## config.mk

```make
export PLATFORM = ihp-sg13g2
export DESIGN_NAME = muldiv_seq
export DESIGN_NICKNAME = d
export VERILOG_FILES = /design/src/rtl/muldiv_seq.sv
export SDC_FILE = /design/constraint.sdc
export NUM_CORES = 1
export LEC_CHECK = 0
export BUFFER_PORTS_ARGS = -buffer_cell sg13g2_buf_2
export CAP_MARGIN = 15
export CORE_UTILIZATION = 25
export DETAILED_ROUTE_END_ITERATION = 7
export PLACE_DENSITY = 0.46
export SLEW_MARGIN = 20
export SYNTH_ARGS = -nofsm -noshare
export SYNTH_HDL_FRONTEND = slang
export SYNTH_SLANG_ARGS = --single-unit
```

## constraint.sdc

```tcl
create_clock -name clk -period 2.1 [get_ports clk]
set_input_delay 0.21 -clock clk [delete_from_list [all_inputs] [get_ports clk]]
set_output_delay 0.21 -clock clk [all_outputs]
set_load 0.05 [all_outputs]
```

## src/rtl/muldiv_seq.sv

```systemverilog
// Iterative MIPS multiply/divide unit: one bit per cycle on a shared add/sub,
// owns HI/LO and services MTHI/MTLO while idle.
module muldiv_seq #(
  parameter int unsigned N = 32
) (
  input  logic         clk,
  input  logic         rst_n,
  input  logic         start,
  input  logic [1:0]   op,
  input  logic [N-1:0] a,
  input  logic [N-1:0] b,
  input  logic         abort,
  input  logic         wr_hi,
  input  logic         wr_lo,
  input  logic [N-1:0] wdata,
  output logic         busy,
  output logic         done,
  output logic [N-1:0] hi,
  output logic [N-1:0] lo
);

  localparam int unsigned CW = $clog2(N) + 1;
  localparam int unsigned W2 = 2 * N;
  localparam int unsigned WS = N + 2;

  typedef enum logic [1:0] {S_IDLE, S_RUN, S_FIX} state_e;

  state_e        state_q, state_d;
  logic [CW-1:0] cnt_q, cnt_d;
  logic          is_div_q, is_div_d;
  logic          sa_q, sa_d;
  logic          sb_q, sb_d;
  logic [N-1:0]  mag_b_q, mag_b_d;
  logic [W2-1:0] acc_q, acc_d;
  logic [N-1:0]  hi_q, hi_d;
  logic [N-1:0]  lo_q, lo_d;
  logic          done_q, done_d;

  logic          sa_in_c, sb_in_c;
  logic [N-1:0]  mag_a_in_c, mag_b_in_c;
  logic [WS-1:0] x_c, y_c, as_c;
  logic [W2-1:0] step_c;
  logic [W2-1:0] prod_c;
  logic [N-1:0]  quo_c, rem_c;
  logic [N-1:0]  res_hi_c, res_lo_c;

  // Operand capture: signed ops work on magnitudes, signs kept aside
  assign sa_in_c    = op[0] & a[N-1];
  assign sb_in_c    = op[0] & b[N-1];
  assign mag_a_in_c = sa_in_c ? -a : a;
  assign mag_b_in_c = sb_in_c ? -b : b;

  // Shared adder: acc_hi + b for multiply, {acc_hi, next dividend bit} - b for divide
  always_comb begin
    x_c = '0;
    y_c = '0;
    if (is_div_q) begin
      x_c = {1'b0, acc_q[W2-1:N], acc_q[N-1]};
      y_c = ~{2'b00, mag_b_q};
    end else begin
      x_c = {2'b00, acc_q[W2-1:N]};
      y_c = {2'b00, mag_b_q};
    end
    as_c = x_c + y_c + WS'(is_div_q);
  end

  // One iteration: shift-add multiply or restoring divide step
  always_comb begin
    step_c = acc_q;
    if (is_div_q) begin
      if (!as_c[WS-1]) step_c = {as_c[N-1:0], acc_q[N-2:0], 1'b1};
      else             step_c = {x_c[N-1:0], acc_q[N-2:0], 1'b0};
    end else begin
      if (acc_q[0]) step_c = {as_c[N:0], acc_q[N-1:1]};
      else          step_c = {1'b0, acc_q[W2-1:N], acc_q[N-1:1]};
    end
  end

  // Sign correction of the finished result
  always_comb begin
    prod_c   = (sa_q ^ sb_q) ? -acc_q : acc_q;
    quo_c    = acc_q[N-1:0];
    rem_c    = acc_q[W2-1:N];
    res_hi_c = prod_c[W2-1:N];
    res_lo_c = prod_c[N-1:0];
    if (is_div_q) begin
      res_hi_c = sa_q ? -rem_c : rem_c;
      if (mag_b_q == '0)    res_lo_c = '1;
      else if (sa_q ^ sb_q) res_lo_c = -quo_c;
      else                  res_lo_c = quo_c;
    end
  end

  always_comb begin
    state_d  = state_q;
    cnt_d    = cnt_q;
    is_div_d = is_div_q;
    sa_d     = sa_q;
    sb_d     = sb_q;
    mag_b_d  = mag_b_q;
    acc_d    = acc_q;
    hi_d     = hi_q;
    lo_d     = lo_q;
    done_d   = 1'b0;
    unique case (state_q)
      S_IDLE: begin
        if (wr_hi) hi_d = wdata;
        if (wr_lo) lo_d = wdata;
        if (start) begin
          state_d  = S_RUN;
          cnt_d    = '0;
          is_div_d = op[1];
          sa_d     = sa_in_c;
          sb_d     = sb_in_c;
          mag_b_d  = mag_b_in_c;
          acc_d    = {{N{1'b0}}, mag_a_in_c};
        end
      end
      S_RUN: begin
        if (abort) begin
          state_d = S_IDLE;
        end else begin
          acc_d = step_c;
          cnt_d = cnt_q + CW'(1);
          if (cnt_q == CW'(N - 1)) state_d = S_FIX;
        end
      end
      S_FIX: begin
        state_d = S_IDLE;
        if (!abort) begin
          hi_d   = res_hi_c;
          lo_d   = res_lo_c;
          done_d = 1'b1;
        end
      end
      default: state_d = S_IDLE;
    endcase
  end

  always_ff @(posedge clk or negedge rst_n) begin
    if (!rst_n) begin
      state_q  <= S_IDLE;
      cnt_q    <= '0;
      is_div_q <= 1'b0;
      sa_q     <= 1'b0;
      sb_q     <= 1'b0;
      mag_b_q  <= '0;
      acc_q    <= '0;
      hi_q     <= '0;
      lo_q     <= '0;
      done_q   <= 1'b0;
    end else begin
      state_q  <= state_d;
      cnt_q    <= cnt_d;
      is_div_q <= is_div_d;
      sa_q     <= sa_d;
      sb_q     <= sb_d;
      mag_b_q  <= mag_b_d;
      acc_q    <= acc_d;
      hi_q     <= hi_d;
      lo_q     <= lo_d;
      done_q   <= done_d;
    end
  end

  assign busy = (state_q != S_IDLE);
  assign done = done_q;
  assign hi   = hi_q;
  assign lo   = lo_q;

endmodule

```

==> results.json, run 1 <==
{
  "criticalPathCategory": "reg2reg",
  "drt_iter0_markers": 859,
  "setup_viol": 53,
  "routed-wl-metal3_mm": 39.2,
  "violations": "max-fanout violations, negative setup slack",
  "max-cap-violations": 0,
  "p_leak_nw": 4960,
  "clock_path_buffers": 3,
  "clock_tree.root_cell": "buf_16",
  "insertion_delay_ps": 300,
  "antenna_found_initial": 0,
  "htreeDepth": 5,
  "io_pins": 170,
  "grt_max_degree": 17,
  "wirelength_metal2_mm": 45.0,
  "hold_buffers": 0,
  "nFillCells": 7702,
  "drv_fanout": 1,
  "ys_ff_latch": 172,
  "via_per_inst": 6.27,
  "grt_pass1_vias": 17491,
  "max_stage_delay_ps": 230,
  "drive_gt1_share_pct": 14.9,
  "tightestPinTransition_ps": 369,
  "drv_slew": 0,
  "drtAntennaViolNets": 0,
  "hold_viol": 0,
  "min_period_ps": 2310,
  "port_buffers": 169,
  "clock_skew_ps": 7.39,
  "startpoint_type": "flip-flop",
  "cts_tree": "done",
  "critPathCaptureType": "flip-flop",
  "setup_slack_ps": -213,
  "synthCells": 2232,
  "path_delay_family": "buffers and inverters",
  "num_vias": 17417,
  "cp_max_fo": 8,
  "hpwl_mm": 72.6,
  "clk_pin_slew_worst_paths_ps": 20,
  "wl_mm": 87.7,
  "wl_per_cell_um": 31.6,
  "rsz0062_at_grt": "yes",
  "metal4_length_mm": 3.18,
  "place.gp.congestion": 0.476,
  "die-height_um": 373,
  "die-area_um2": 139000,
  "drcViolationCount": 0,
  "globalRoute.totalOverflow": 0,
  "numCtsBuffers": 49,
  "nets": 2874,
  "synth.cell_area_um2": 28500,
  "critical_path_buf_inv_count": 7,
  "grtUsageTotal_pct": 8.09,
  "coreArea_um2": 112000,
  "crit_arrival_ps": 2490,
  "start_util_pct": 25.4,
  "synth-main-ff-cell": "dfrbpq_1",
  "n_antenna_cell": 0,
  "areaGrowthSynthToFinish_pct": 24.9,
  "cts_sinks": 172,
  "yosysWarnings": 1,
  "ir_worst_vdd_mv": 18.8,
  "fmax_mhz": 432,
  "core.rowCount": 88,
  "tapCellCount": 0,
  "utilization_pct": 31.8,
  "rrSetupSlack_ps": -210,
  "yosysSeqAreaShare_pct": 29.5,
  "synth_area_per_cell_um2": 12.8,
  "required_ps": 2280,
  "die_w_um": 373,
  "hold-worst-slack_ps": 95.4,
  "path_cells": "buf_8 -> buf_16 -> nand2b_1 -> a21o_1 -> a221oi_1 -> buf_2 -> nand3_1 -> nand4_1 -> o21ai_1 -> buf_4 -> o21ai_1 -> nand3_1 -> buf_4 -> buf_16 -> buf_16 -> o21ai_1 -> a21oi_2 -> nand2b_1",
  "grt_pass1_wl_mm": 130,
  "cp_slowest_cell": "dfrbpq_2",
  "firstDrtPassIters": 5,
  "power_density_nw_per_um2": 608,
  "slew_headroom_pct": 85.3,
  "syn_nets": 2336,
  "hold_class": "in2reg",
  "finalCritPeriodShare_pct": 110,
  "ys_types": 37,
  "run_status": "complete, but fails checks"
}
[worst register-to-register path, stage delays in order, from the launching register on]
cell      delay, ps
dfrbpq_2        230
buf_8           100
buf_16           80
nand2b_1         90
a21o_1          120
a221oi_1        170
buf_2           150
nand3_1         150
nand4_1          90
o21ai_1         100
buf_4           110
o21ai_1         130
nand3_1         110
buf_4           120
buf_16           90
buf_16           80
o21ai_1         120
a21oi_2          80
nand2b_1         90
[cells by family (layout without fill, tap and decap cells)]
kind of cell | Yosys count | in the layout | synth area share [%]
buf+inv | 389 | 937 | 10.5
simple gates | 805 | 805 | 24.6
flops | 172 | 172 | 29.5
mux | 55 | 55 | 3.50
compound gates | 606 | 606 | 21.3
xor+xnor | 205 | 205 | 10.4
[power breakdown]
part           internal [mW]  switching [mW]
Clock                   3.40            1.40
Combinational           4.71            5.91
Sequential              5.58           0.679
[placed cells by master, fill, tap and decap left out, drive strengths merged, types with 16 or more instances in the layout]
cell      n
a21oi   187
and2     30
xnor2   153
nor2b    35
nor3     71
inv     103
nor4     29
a22oi    49
nand4    19
xor2     52
dfrbpq  172
nand2b   66
mux2     55
nand2   212
nor2    186
and3     23
o21ai   263
nand3    75
a221oi   58
a21o     49
or2      16
buf     834
[final cells by class]
| cell class | instances | area, um^2 | area share (%) |
|---|---|---|---|
| clock buffer | 49 | 2220 | 6.24 |
| clock inverter | 12 | 65.3 | 0.183 |
| inverter | 91 | 501 | 1.41 |
| multi-input combinational | 1671 | 17400 | 48.7 |
| sequential | 172 | 8430 | 23.7 |
| timing repair buffer | 785 | 7070 | 19.8 |
[Yosys cell counts, types with 3 or more instances]
cell type / n / area (um^2)
mux2_1: 54 / 980
nand3_1: 75 / 680
buf_1: 236 / 1710
or4_1: 13 / 189
o21ai_1: 263 / 2390
a21o_1: 49 / 622
nand2b_1: 66 / 599
and3_1: 23 / 292
a22oi_1: 49 / 532
buf_2: 32 / 290
a221oi_1: 58 / 842
nor2_1: 186 / 1350
nor3_2: 4 / 65.3
dfrbpq_1: 172 / 8430
nor3_1: 67 / 608
nand3b_1: 13 / 165
a21oi_1: 185 / 1680
and4_1: 3 / 43.5
and2_1: 30 / 272
xor2_1: 52 / 755
buf_8: 8 / 189
nor4_1: 24 / 261
or2_1: 14 / 127
or3_1: 13 / 165
nor4_2: 5 / 109
nand4_1: 19 / 207
buf_4: 22 / 319
nor2b_1: 34 / 308
nand2_1: 212 / 1540
inv_1: 90 / 490
xnor2_1: 153 / 2220
[per-stage QoR]
step                setup TNS [ps]  instances  area (um^2)  total power [mW]  setup slack (ps)
finish                       -6220       2780        35600              21.7              -213
global route                -17540       2780        35600              23.0              -347
CTS                          -6860       2763        35100              21.3              -172
detailed placement          -13780       2659        32100              15.8              -354
global placement            -11770       2659        32100              15.7              -342
floorplan                    -9.68       2232        28600              12.5             -9.68
[flip-flops by register name, summed over array words and instances (netlist names)]
name      cells
acc_q        64
hi           32
mag_b_q      32
state_q       2
sb_q          1
lo           32
sa_q          1
cnt_q         6
done          1
is_div_q      1
[routing by layer]
layer,share of wire (%),vias up,GRT usage (%)
Metal5,0.39,-,0.111
Metal2,51,8127,19.4
Metal4,3.6,15,0.275
Metal1,-,8803,-
Metal3,45,472,13.1
[final timing paths]
kind / from / to / depth (start not counted)
setup / recovery: is_div_q / acc_q[38] / 18
hold / removal: b[31] / mag_b_q[31] / 3
setup reg to reg: is_div_q / acc_q[38] / 18
hold reg to reg: lo[1] / lo[1] / 2
max in group asynchronous: rst_n / acc_q[52] / 4
min in group asynchronous: rst_n / acc_q[24] / 2
[timing repair]
item / CTS / global route
endpoints found under the setup margin: 74 / 90
setup buffers: 48 / 22
pin swaps: 83 / 75
resized for setup: 61 / 55
Power figures use the tool's default switching activity.
==> run 2, diff against run 1 <==
- CELL_PAD_IN_SITES_DETAIL_PLACEMENT: unset -> 2
- CELL_PAD_IN_SITES_GLOBAL_PLACEMENT: unset -> 2
- MAX_ROUTING_LAYER: unset -> Metal4
- PLACE_DENSITY: 0.46 -> 0.65
- SETUP_SLACK_MARGIN: unset -> 0.05
==> results.json, run 2 (synthesized netlist as in run 1, its figures left out) <==
{
  "run_status": "complete, but fails checks",
  "violations": "max-fanout violations, negative setup slack",
  "place_ws_ps": -429,
  "rsz0062_at_grt": "yes",
  "switching_share_pct": 38.3,
  "final_common_cell": "buf_1",
  "port_buffers": 169,
  "via_per_inst": 6.47,
  "hold-worst-slack_ps": 105,
  "cp_slowest_cell": "or4_1",
  "clk_pin_slew_worst_paths_ps": 30,
  "htreeDepth": 5,
  "critPathCaptureType": "flip-flop",
  "utilization_pct": 32.0,
  "tapCellCount": 0,
  "die-height_um": 373,
  "dp_cells": 2663,
  "p_comb_share_pct": 50.2,
  "areaGrowthSynthToFinish_pct": 25.8,
  "crit_arrival_ps": 2610,
  "hold_viol": 0,
  "power_frac_clock_pct": 21.7,
  "max_stage_delay_ps": 220,
  "wirelength_metal2_mm": 56.2,
  "max-cap-violations": 0,
  "min_period_ps": 2430,
  "intPower_mw": 13.8,
  "startpoint_type": "flip-flop",
  "routed-wl-metal3_mm": 41.3,
  "core.rowCount": 88,
  "insertion_delay_ps": 310,
  "criticalPathCategory": "reg2reg",
  "n_antenna_cell": 0,
  "fmax_mhz": 412,
  "setup_slack_ps": -325,
  "power_frac_seq_pct": 28.1,
  "setup_viol": 64,
  "clock_skew_ps": 9.14,
  "die-area_um2": 139000,
  "drv_slew": 0,
  "wl_mm": 101,
  "slew_headroom_pct": 79.9,
  "drt_iter0_markers": 1041,
  "coreArea_um2": 112000,
  "required_ps": 2280,
  "drtAntennaViolNets": 0,
  "total_power_mw": 22.4,
  "nets": 2886,
  "antenna_found_initial": 1,
  "grt_max_degree": 17,
  "ir_worst_vdd_mv": 14.0,
  "stdcell_count": 2792,
  "grt_pass1_wl_mm": 149,
  "cp_max_fo": 6,
  "final_cell_mix": "buf_1, o21ai_1, buf_2",
  "hpwl_mm": 81.6,
  "tightestPinTransition_ps": 504,
  "cts_sinks": 172,
  "hold_class": "in2reg",
  "p_leak_nw": 4920,
  "power_density_nw_per_um2": 624,
  "finalCritPeriodShare_pct": 115,
  "clock_tree.root_cell": "buf_16",
  "power_switching_mw": 8.59,
  "largest_reg_flops": 64,
  "globalRoute.totalOverflow": 0,
  "die_w_um": 373,
  "place.gp.congestion": 0.562,
  "drive_gt1_share_pct": 16.0,
  "path_cells": "buf_8 -> buf_16 -> nand2_2 -> buf_1 -> buf_1 -> a21oi_2 -> nor3_2 -> or4_1 -> a221oi_1 -> buf_2 -> o21ai_1 -> buf_2 -> o21ai_1 -> nand3_1 -> buf_8 -> buf_8 -> buf_16 -> or3_1 -> a21o_1 -> nand3_1",
  "regMostFlops": "acc_q",
  "clock_path_buffers": 3,
  "drv_fanout": 1,
  "numCtsBuffers": 49,
  "critPathMostFrequentCell": "buf_8",
  "start_util_pct": 25.4,
  "num_vias": 18054,
  "cts_tree": "done",
  "wl_per_cell_um": 36.2,
  "firstDrtPassIters": 5,
  "grtUsageTotal_pct": 12.7,
  "grt_pass1_vias": 18917,
  "metal4_length_mm": 3.57,
  "io_pins": 170,
  "drcViolationCount": 0
}
==> run 2: changes by cell type in the layout (fill, tap and decap cells not counted), sizes merged <==
cell,change
buf,+12
==> run 2: worst paths after layout <==
kind	start	endpoint	slack [ps]	cells past startpoint
setup reg to reg	is_div_q	acc_q[59]	-330	20
max in group asynchronous	rst_n	hi[8]	1060	4
setup / recovery	is_div_q	acc_q[59]	-330	20
hold reg to reg	lo[1]	lo[1]	290	2
min in group asynchronous	rst_n	cnt_q[5]	280	1
hold / removal	b[31]	mag_b_q[31]	100	3
==> run 2: worst max-delay path, delay by kind of cell, from the launching register on <==
kind | cells | cell delay (ps)
and+or+nand+nor | 6 | 650
buffers and inverters | 9 | 900
DFF | 1 | 210
AOI/OAI and AO/OA | 5 | 540
==> run 2: what timing repair did <==
item	4_1_cts	5_1_grt
setup buffers	46	29
gates cloned	0	0
resized for setup	100	67
pin swaps	74	63
endpoints found under the setup margin	97	96
hold buffers	0	0
==> run 2: metal layers <==
layer / part of all wire, % / up-vias / GRT usage (%)
Metal2: 56 / 8808 / 23.9
Metal3: 41 / 417 / 13.6
Metal4: 3.5 / 0 / 0.426
Metal5: 0 / - / -
Metal1: - / 8829 / -
==> run 2: area by class of cell <==
class,count,area [um^2]
fillers,8047,76400
multi-input cells,1671,17500
flip-flops and latches,172,8440
repair buffers,797,7210
clock buffers,49,2220
inverters,91,503
clock inverters,12,65.3
==> run 2: power groups by stage <==
| stage | combinational (mW) | clock [mW] | sequential, mW |
|---|---|---|---|
| final | 11.3 | 4.85 | 6.30 |
| after global routing | 12.2 | 5.01 | 6.39 |
| after CTS | 10.6 | 4.87 | 6.29 |
| after detailed placement | 9.79 | 0 | 6.31 |
| after global placement | 9.45 | 0 | 6.28 |
| after floorplan | 6.43 | 0 | 6.15 |
==> run 2: through the flow <==
step / TNS [ps] / area, um^2
detailed placement: -23260 / 32000
global placement: -17250 / 32000
global route: -27430 / 35900
floorplan: -4.12 / 28700
CTS: -10310 / 35200
finish: -14560 / 35900
==> run 3, diff against run 2 <==
- PLACE_DENSITY: 0.65 -> 0.56
- clock period: 2.1 -> 2.85 ns (I/O delays scaled with it)
==> results.json, run 3 (synthesized netlist as in run 1, its figures left out) <==
{
  "clock_tree.root_cell": "buf_16",
  "areaGrowthSynthToFinish_pct": 12.3,
  "cts_tree": "done",
  "drcViolationCount": 0,
  "stdcell_count": 2450,
  "cp_max_fo": 8,
  "slew_headroom_pct": 80.5,
  "max_stage_delay_ps": 260,
  "regArea_um2": 8430,
  "cts_sinks": 172,
  "hold_depth": 3,
  "drt_iter0_markers": 735,
  "die-area_um2": 139000,
  "place.gp.congestion": 0.572,
  "finalCritPeriodShare_pct": 89.2,
  "crit_arrival_ps": 2730,
  "dp_cells": 2386,
  "wirelength_metal2_mm": 50.0,
  "drv_fanout": 1,
  "grt_pass1_vias": 17581,
  "core.rowCount": 88,
  "antenna_found_initial": 0,
  "hold_end": "is_div_q",
  "largest_reg_flops": 64,
  "io_pins": 170,
  "grtUsageTotal_pct": 12.0,
  "rrSetupSlack_ps": 310,
  "r2r_end": "acc_q[57]",
  "multi_input_area_um2": 17100,
  "rsz0062_at_grt": "no",
  "cp_slowest_cell": "xnor2_1",
  "n_antenna_cell": 0,
  "start_util_pct": 25.4,
  "num_vias": 16118,
  "critPathCaptureType": "flip-flop",
  "hold_viol": 0,
  "power_density_nw_per_um2": 459,
  "clock_path_buffers": 3,
  "fmax_mhz": 393,
  "nFillCells": 8164,
  "grt_max_degree": 17,
  "port_buffers": 169,
  "grt_pass1_wl_mm": 138,
  "drtAntennaViolNets": 0,
  "rr_worst_depth": 13,
  "hpwl_mm": 77.8,
  "min_period_ps": 2540,
  "metal4_length_mm": 1.03,
  "ir_worst_vdd_mv": 6.46,
  "drive_gt1_share_pct": 10.9,
  "run_status": "complete, but fails checks",
  "globalRoute.totalOverflow": 0,
  "wl_mm": 93.4,
  "final_common_cell": "o21ai_1",
  "finalSetupTns_ps": 0,
  "htreeDepth": 5,
  "coreArea_um2": 112000,
  "insertion_delay_ps": 310,
  "hp-start": "op[1]",
  "wl_per_cell_um": 38.1,
  "hold_class": "in2reg",
  "tapCellCount": 0,
  "tightestPinTransition_ps": 489,
  "die-height_um": 373,
  "firstDrtPassIters": 5,
  "required_ps": 3040,
  "path_cells": "inv_2 -> buf_2 -> buf_1 -> buf_1 -> mux2_1 -> xnor2_1 -> and2_1 -> a221oi_1 -> nand2_1 -> nor2_1 -> xnor2_1 -> a21oi_1 -> or4_1",
  "violations": "max-fanout violations",
  "drv_slew": 0,
  "max-cap-violations": 0,
  "final_cell_mix": "o21ai_1, buf_1, nand2_1",
  "routed-wl-metal3_mm": 42.3,
  "via_per_inst": 6.58,
  "die_w_um": 373,
  "setup_viol": 0,
  "numCtsBuffers": 49,
  "p_leak_nw": 5100,
  "nets": 2544,
  "r2r_start": "is_div_q",
  "criticalPathCategory": "reg2reg",
  "clk_pin_slew_worst_paths_ps": 20,
  "startpoint_type": "flip-flop",
  "clock_skew_ps": 9.69,
  "regMostFlops": "acc_q"
}
==> run 3: changes by cell type in the layout (fill, tap and decap cells not counted), sizes merged <==
cell and change:
buf -342
==> run 3: critical path, delay by kind of cell (launching register included) <==
kind	cells	cell delay, ps
flops	1	210
buf+inv	4	640
xor+xnor	2	350
mux	1	200
compound gates	2	320
simple gates	4	690
==> run 3: layout make-up <==
type / count / share of cell area (%)
sequential: 172 / 26.3
inverter: 91 / 1.55
timing repair buffer: 455 / 11.6
multi-input combinational: 1671 / 53.4
clock inverter: 12 / 0.204
clock buffer: 49 / 6.94
==> run 3: repair_timing <==
item	4_1_cts	5_1_grt
setup buffers	0	3
hold buffers	0	0
gates resized for setup	0	8
setup endpoints to repair	0	34
==> run 3: worst max path at each step <==
stage / end / cells after the start / from / slack (ps)
3_3_place_gp: acc_q[31] / 11 / a[0] / -110
3_5_place_dp: acc_q[31] / 11 / a[0] / -160
6_report: acc_q[57] / 13 / is_div_q / 310
4_1_cts: acc_q[57] / 14 / is_div_q / 110
2_1_floorplan: acc_q[55] / 18 / acc_q[33] / 640
5_1_grt: acc_q[57] / 13 / is_div_q / 70
==> run 3: power breakdown <==
part	internal [mW]	switching (mW)
Sequential	4.11	0.662
Combinational	2.41	3.97
Clock	2.50	1.05
==> run 3: routing by layer <==
metal | part of all wire, % | global-route usage, %
Metal2 | 54 | 21.0
Metal3 | 45 | 14.3
Metal4 | 1.1 | 0.121
Metal5 | 0 | -
==> run 3: metrics by stage <==
stage	instance area [um^2]	hold slack [ps]	power [mW]	util (%)	setup WS, ps
2_1_floorplan	28500	269	9.15	-	639
3_3_place_gp	29700	274	11.0	26.5	-109
5_1_grt	32000	144	15.6	28.5	72.0
6_report	32000	168	14.7	28.5	307
3_5_place_dp	29700	278	11.2	26.5	-163
4_1_cts	32000	139	14.8	28.5	110
